**src/rtl/bus_dev_port.sv**
```systemverilog
// Per-device bus endpoint: show-ahead TX queue drained by the arbiter, plus an
// RX holding register with destination filtering and a valid/ack handshake.
module bus_dev_port #(
  parameter int          pckg_sz   = 16,
  parameter int          depth     = 8,
  parameter logic [7:0]  id        = 8'd0,
  parameter logic [7:0]  broadcast = 8'hFF
) (
  input  logic                       clk,
  input  logic                       reset,
  input  logic                       tx_push,
  input  logic [pckg_sz-1:0]         tx_data,
  output logic                       tx_full,
  output logic [$clog2(depth):0]     tx_count,
  output logic                       tx_ovf,
  output logic                       tx_udf,
  output logic                       pndng,
  output logic [pckg_sz-1:0]         D_pop,
  input  logic                       pop,
  input  logic                       push,
  input  logic [pckg_sz-1:0]         D_push,
  output logic                       rx_valid,
  output logic [pckg_sz-1:0]         rx_data,
  input  logic                       rx_ack,
  output logic [7:0]                 rx_drop_cnt,
  output logic                       rx_misroute
);

  localparam int AW = $clog2(depth);
  localparam int CW = AW + 1;

  logic [pckg_sz-1:0] r_mem [depth];
  logic [AW-1:0]      r_rd_ptr;
  logic [AW-1:0]      r_wr_ptr;
  logic [CW-1:0]      r_count;
  logic               r_tx_ovf;
  logic               r_tx_udf;

  logic               r_rx_valid;
  logic [pckg_sz-1:0] r_rx_data;
  logic [7:0]         r_rx_drop_cnt;
  logic               r_rx_misroute;

  logic               w_empty;
  logic               w_full;
  logic               w_do_push;
  logic               w_do_pop;
  logic [7:0]         w_dest;
  logic               w_match;
  logic               w_rx_load;
  logic               w_rx_drop;

  assign w_empty   = (r_count == '0);
  assign w_full    = (r_count == CW'(depth));
  // A push into a full queue is still accepted when the same edge frees a slot.
  assign w_do_push = tx_push && (!w_full || pop);
  assign w_do_pop  = pop && !w_empty;

  assign w_dest    = D_push[pckg_sz-1 -: 8];
  assign w_match   = (w_dest == id) || (w_dest == broadcast);
  assign w_rx_load = push && w_match && (!r_rx_valid || rx_ack);
  assign w_rx_drop = push && w_match && r_rx_valid && !rx_ack;

  always_ff @(posedge clk) begin
    if (w_do_push) r_mem[r_wr_ptr] <= tx_data;
  end

  always_ff @(posedge clk or posedge reset) begin
    if (reset) begin
      r_rd_ptr <= '0;
      r_wr_ptr <= '0;
      r_count  <= '0;
      r_tx_ovf <= 1'b0;
      r_tx_udf <= 1'b0;
    end else begin
      if (w_do_push) r_wr_ptr <= r_wr_ptr + 1'b1;
      if (w_do_pop)  r_rd_ptr <= r_rd_ptr + 1'b1;
      if (w_do_push && !w_do_pop)      r_count <= r_count + 1'b1;
      else if (!w_do_push && w_do_pop) r_count <= r_count - 1'b1;
      if (tx_push && !w_do_push) r_tx_ovf <= 1'b1;
      if (pop && w_empty)        r_tx_udf <= 1'b1;
    end
  end

  always_ff @(posedge clk or posedge reset) begin
    if (reset) begin
      r_rx_valid    <= 1'b0;
      r_rx_data     <= '0;
      r_rx_drop_cnt <= 8'd0;
      r_rx_misroute <= 1'b0;
    end else begin
      if (w_rx_load) begin
        r_rx_valid <= 1'b1;
        r_rx_data  <= D_push;
      end else if (rx_ack) begin
        r_rx_valid <= 1'b0;
      end
      if (w_rx_drop && (r_rx_drop_cnt != 8'hFF)) r_rx_drop_cnt <= r_rx_drop_cnt + 8'd1;
      if (push && !w_match) r_rx_misroute <= 1'b1;
    end
  end

  assign tx_full     = w_full;
  assign tx_count    = r_count;
  assign tx_ovf      = r_tx_ovf;
  assign tx_udf      = r_tx_udf;
  assign pndng       = !w_empty;
  assign D_pop       = r_mem[r_rd_ptr];
  assign rx_valid    = r_rx_valid;
  assign rx_data     = r_rx_data;
  assign rx_drop_cnt = r_rx_drop_cnt;
  assign rx_misroute = r_rx_misroute;

endmodule
```
**config.mk**
```make
export PLATFORM = asap7
export DESIGN_NAME = bus_dev_port
export DESIGN_NICKNAME = d
export VERILOG_FILES = /design/src/rtl/bus_dev_port.sv
export SDC_FILE = /design/constraint.sdc
export NUM_CORES = 1
export LEC_CHECK = 0
export ABC_AREA = 1
export BUFFER_PORTS_ARGS = -buffer_cell BUFx2_ASAP7_75t_R
export CORE_MARGIN = 0.5
export CORE_UTILIZATION = 40
export CORNER = BC
export DETAILED_ROUTE_END_ITERATION = 12
export GPL_TIMING_DRIVEN = 1
export PLACE_DENSITY = 0.68
export SLEW_MARGIN = 20
export SYNTH_ARGS = -nofsm -noshare
export SYNTH_HDL_FRONTEND = slang
export SYNTH_SLANG_ARGS = --single-unit
```
**constraint.sdc**
```tcl
# times in ps, capacitances in fF
create_clock -name clk -period 230 [get_ports clk]
set_clock_uncertainty 5 [all_clocks]
set_input_delay 34.5 -clock clk [delete_from_list [all_inputs] [get_ports clk]]
set_output_delay 34.5 -clock clk [all_outputs]
set_load 2 [all_outputs]
```
==> impl_summary.md <==
Floorplanning
In this run the core area contains 63 standard-cell rows. The die width is 18.1 um. The die is 18.1 um tall.

The floorplan step defined a die boundary enclosing between 300 and 400 um2. The initial cell density of the core is 0.402. The total I/O pin count is 88. The total area inside the core boundary comes to around 290 um2.

Detailed routing
Dividing the detail-routed wire length by the instance count gives between 1.5 and 2 um. The remaining number of nets flagged by the antenna check after routing is 0. The starting DRC count in detailed routing is 155. The total DRC errors in the routed layout is 0. Summing over every cut layer, the via total after detailed routing is between 8000 and 9000. The detailed-route vias per instance is 6.87. The routed design has 2350 um of wire. The iteration count of the initial detailed-routing pass is 3.

Setup path
For the worst setup path, the data arrival time is 233 ps. In this design, the critical path's most frequently occurring cell is AO21x1_ASAP7_75t_R. Traced cell by cell, the critical path runs through INVx1, BUFx4f, AO21x1, AO21x1, AO21x1, NAND2x1, BUFx3. The kind of cell with the highest combined delay along the critical path is compound AO/OA/AOI/OAI gates. Data on the critical path is required at its endpoint by 191 ps.

The slowest stage of the critical path belongs to the cell DFFASRHQNx1_ASAP7_75t_R. The startpoint identified for the worst register-to-register timing path is tx_count[2]$_DFFE_PP0P_. The number of cells on the worst reg-to-reg path is 9. In this run the register-to-register setup slack is 12 ps. The buffer and inverter count on the worst path is 3. By startpoint and endpoint, the worst setup path is classified as reg -> out. The top fanout value on the critical path is 22. STA classifies the critical path startpoint as a register. The worst setup path is captured at an output port. The worst reg2reg path endpoint is r_mem[6][9]$_DFFE_PP_.

The largest single stage delay on the critical path is roughly 45 ps.

Timing
Dividing the final minimum period by the clock period gives 1.19. Once routing completed, OpenROAD measured the worst setup slack at -42.9 ps. Measured against its own limit, the worst slew margin works out to 0.673. The final max-slew violation count is 0. Setup repair after global routing could not meet its margin everywhere. Based on the critical path, the design can be clocked at up to 3660 MHz. The pin slew with the least headroom to its limit is 105 ps.

The worst hold slack is about 1.9 ps. The count of final hold-check violations came to 0. For the final routed database, the setup TNS stands at -649 ps. Subtracting the final worst setup slack from the clock period gives 273 ps. Setup violations remaining at the end of the flow were counted as 16.

Synthesis
The share of synthesized area in the top cell type comes to 0.321. In the synthesized netlist, the cells that appear most often are AO21x1_ASAP7_75t_R, DFFHQNx1_ASAP7_75t_R, NOR2x1_ASAP7_75t_R, NAND2x1_ASAP7_75t_R, AOI21x1_ASAP7_75t_R. A synthesized cell averages 0.136 um2. The cell count after synthesis is between 800 and 900. The most used flip-flop cell after synthesis is DFFHQNx1_ASAP7_75t_R. For this run, the number of Yosys warnings is 1.

The number of distinct library cell variants in the gate-level netlist after synthesis is 25. The synthesized design spends more area on one cell type than any other, namely DFFHQNx1_ASAP7_75t_R. The mapped cell area is approximately 120 um2.

The flop and latch count out of synthesis is 166. The post-synthesis sequential area ratio is 0.445. Of all flip-flops after synthesis, the portion carrying an async set or reset was 0.229. After synthesis, the cell types taking the most area are DFFHQNx1_ASAP7_75t_R, AO21x1_ASAP7_75t_R, DFFASRHQNx1_ASAP7_75t_R.

The most numerous cell in the Yosys netlist is AO21x1_ASAP7_75t_R.

Run status
The flow ran to the end, but the final reports show violations. The checks that failed: negative setup slack.

Place
The port buffer count is 87. The congestion estimate from routability-driven global placement came to 0.543. The HPWL reported at the end of detailed placement is about 1500 um.

Final layout
Across the whole layout, storage elements account for a little over 50 um2. The fraction of final layout cells with drive strength greater than 1 is 0.282. The number of nets in the finished design is 1088. Counting the fill cells in the layout gives 1426. From synthesis to final layout, the design area changed by 21.2%. The multi-input combinational cells in the finished layout cover a total of between 50 and 60 um2.

The number of antenna diodes in the final layout is 0.

Worst hold path
The path class of the lowest-slack min-delay path is in -> reg. The worst hold path begins at tx_data[3]. The hold path endpoint is r_mem[5][3]$_DFFE_PP_. The worst hold path passes through 4 cells.

Flow run
The max capacitance violation total is 0.

Global routing
The via count of the first global-routing pass is ~7700. Entering global routing, the biggest net connects 39 pins. The global-route total usage across every layer is 0.0910. Global routing finished with a remaining overflow of 0.

The wire length of the first global-routing pass is 3750 um.

CTS
The TritonCTS sink count is 166. Clock-pin slew was measured on the worst setup and hold paths at 14 ps. The buffer cell driving the clock tree root is BUFx4_ASAP7_75t_R. The total clock buffers created by CTS is 17. TritonCTS built the clock tree. The clock tree synthesis step divided the H-tree into 4 levels.

The maximum buffer depth of the clock tree is 2. The later pin in the worst-skew pair is clocked with a latency of 63 ps.

Pwr
The static leakage power is around 80 nW. The power density over cell area is approximately 44000 nW/um2. VDD sags by at most 13300 uV.
==> how the worst max path moves through the flow <==
stage	from	end	slack [ps]	cells past startpoint
3_3_place_gp	tx_count[2]$_DFFE_PP0P_	tx_count[2]$_DFFE_PP0P_	10	10
2_1_floorplan	tx_count[2]$_DFFE_PP0P_	r_mem[5][6]$_DFFE_PP_	7	10
4_1_cts	r_rd_ptr[0]$_DFFE_PP0P_	D_pop[10]	-45	7
5_1_grt	r_rd_ptr[0]$_DFFE_PP0P_	D_pop[6]	-52	7
6_report	r_rd_ptr[1]$_DFFE_PP0P_	D_pop[6]	-43	7
3_5_place_dp	tx_count[2]$_DFFE_PP0P_	tx_count[2]$_DFFE_PP0P_	7	10
==> report_power, final <==
part	internal, mW	switching (mW)	total, mW
Clock	0.629	0.482	1.11
Sequential	1.88	0.323	2.20
Combinational	1.44	1.39	2.82
==> kinds of logic after synthesis <==
| group | share of synthesized area |
|---|---|
| buffers and inverters | 0.0651 |
| other | 0.000376 |
| DFF | 0.445 |
| and+or+nand+nor | 0.165 |
| xor gates and xnor gates | 0.0207 |
| adders and majority gates | 0.00175 |
| AOI/OAI and AO/OA | 0.302 |
==> what timing repair did <==
action / CTS / global route
pin swaps: 2 / 10
setup buffers: 3 / 3
endpoints found under the setup margin: 16 / 34
resized for setup: 26 / 13
hold buffers: 57 / 1
cloned: 7 / 0
endpoints found under the hold margin: 182 / 2
==> flip-flops by register name (all words and copies together) (netlist names) <==
signal	count
rx_valid	1
r_wr_ptr	3
tx_count	4
rx_misroute	1
r_rd_ptr	3
rx_drop_cnt	8
tx_ovf	1
tx_udf	1
rx_data	16
r_mem	128
==> worst reg2reg max path, stage delays in order (launching register included) <==
cell and delay [ps]:
DFFASRHQNx1_ASAP7_75t_R 50, INVx4_ASAP7_75t_R 12, NOR2x2_ASAP7_75t_R 12, NAND2x2_ASAP7_75t_R 9
OAI21x1_ASAP7_75t_R 23, NOR2x2_ASAP7_75t_R 27, NAND2x2_ASAP7_75t_R 18, BUFx3_ASAP7_75t_R 25
NOR2x1_ASAP7_75t_R 17, AOI21x1_ASAP7_75t_R 11
==> placed cells by master, fill, tap and decap left out, drive strengths merged, types with 3 or more instances in the layout <==
cell / synthesis / routed
AND3: 3 / 3
AO21: 193 / 193
NAND2: 94 / 94
NOR2: 91 / 91
CKINVDC: 0 / 5
AOI21: 69 / 69
NAND3: 9 / 9
OAI21: 60 / 60
OA21: 32 / 32
TIEHI: 1 / 38
XOR2: 15 / 15
DFFASRHQN: 38 / 38
AND2: 5 / 5
INV: 53 / 59
BUF: 60 / 220
DFFHQN: 128 / 128
==> routing by layer <==
metal	wire, um	part of all wire	track usage
M2	934	0.40	0.217
M3	1170	0.50	0.185
M4	195	0.083	0.0192
M5	57	0.024	0.0225
M6	0	0	0
M7	0	0	0
==> cell type report <==
type                    count  area share
clock buffers              21      0.0337
inverters                  53      0.0171
clock inverters            11      0.0158
flip-flops and latches    166       0.367
repair buffers            199       0.124
tie cells                  38      0.0118
well taps                 126      0.0260
multi-input cells         574       0.405
==> stage by stage <==
step	cells	util	power (mW)	area, um2	setup slack [ps]
finish	1188	0.488	6.14	141	-42.9
global route	1188	0.488	6.33	141	-51.8
CTS	1184	0.485	6.13	140	-45.0
detailed placement	1085	0.440	4.84	127	7.16
global placement	1085	0.440	4.83	127	9.81
floorplan	891	-	4.38	118	6.97
(Power assumes the default switching activity.)
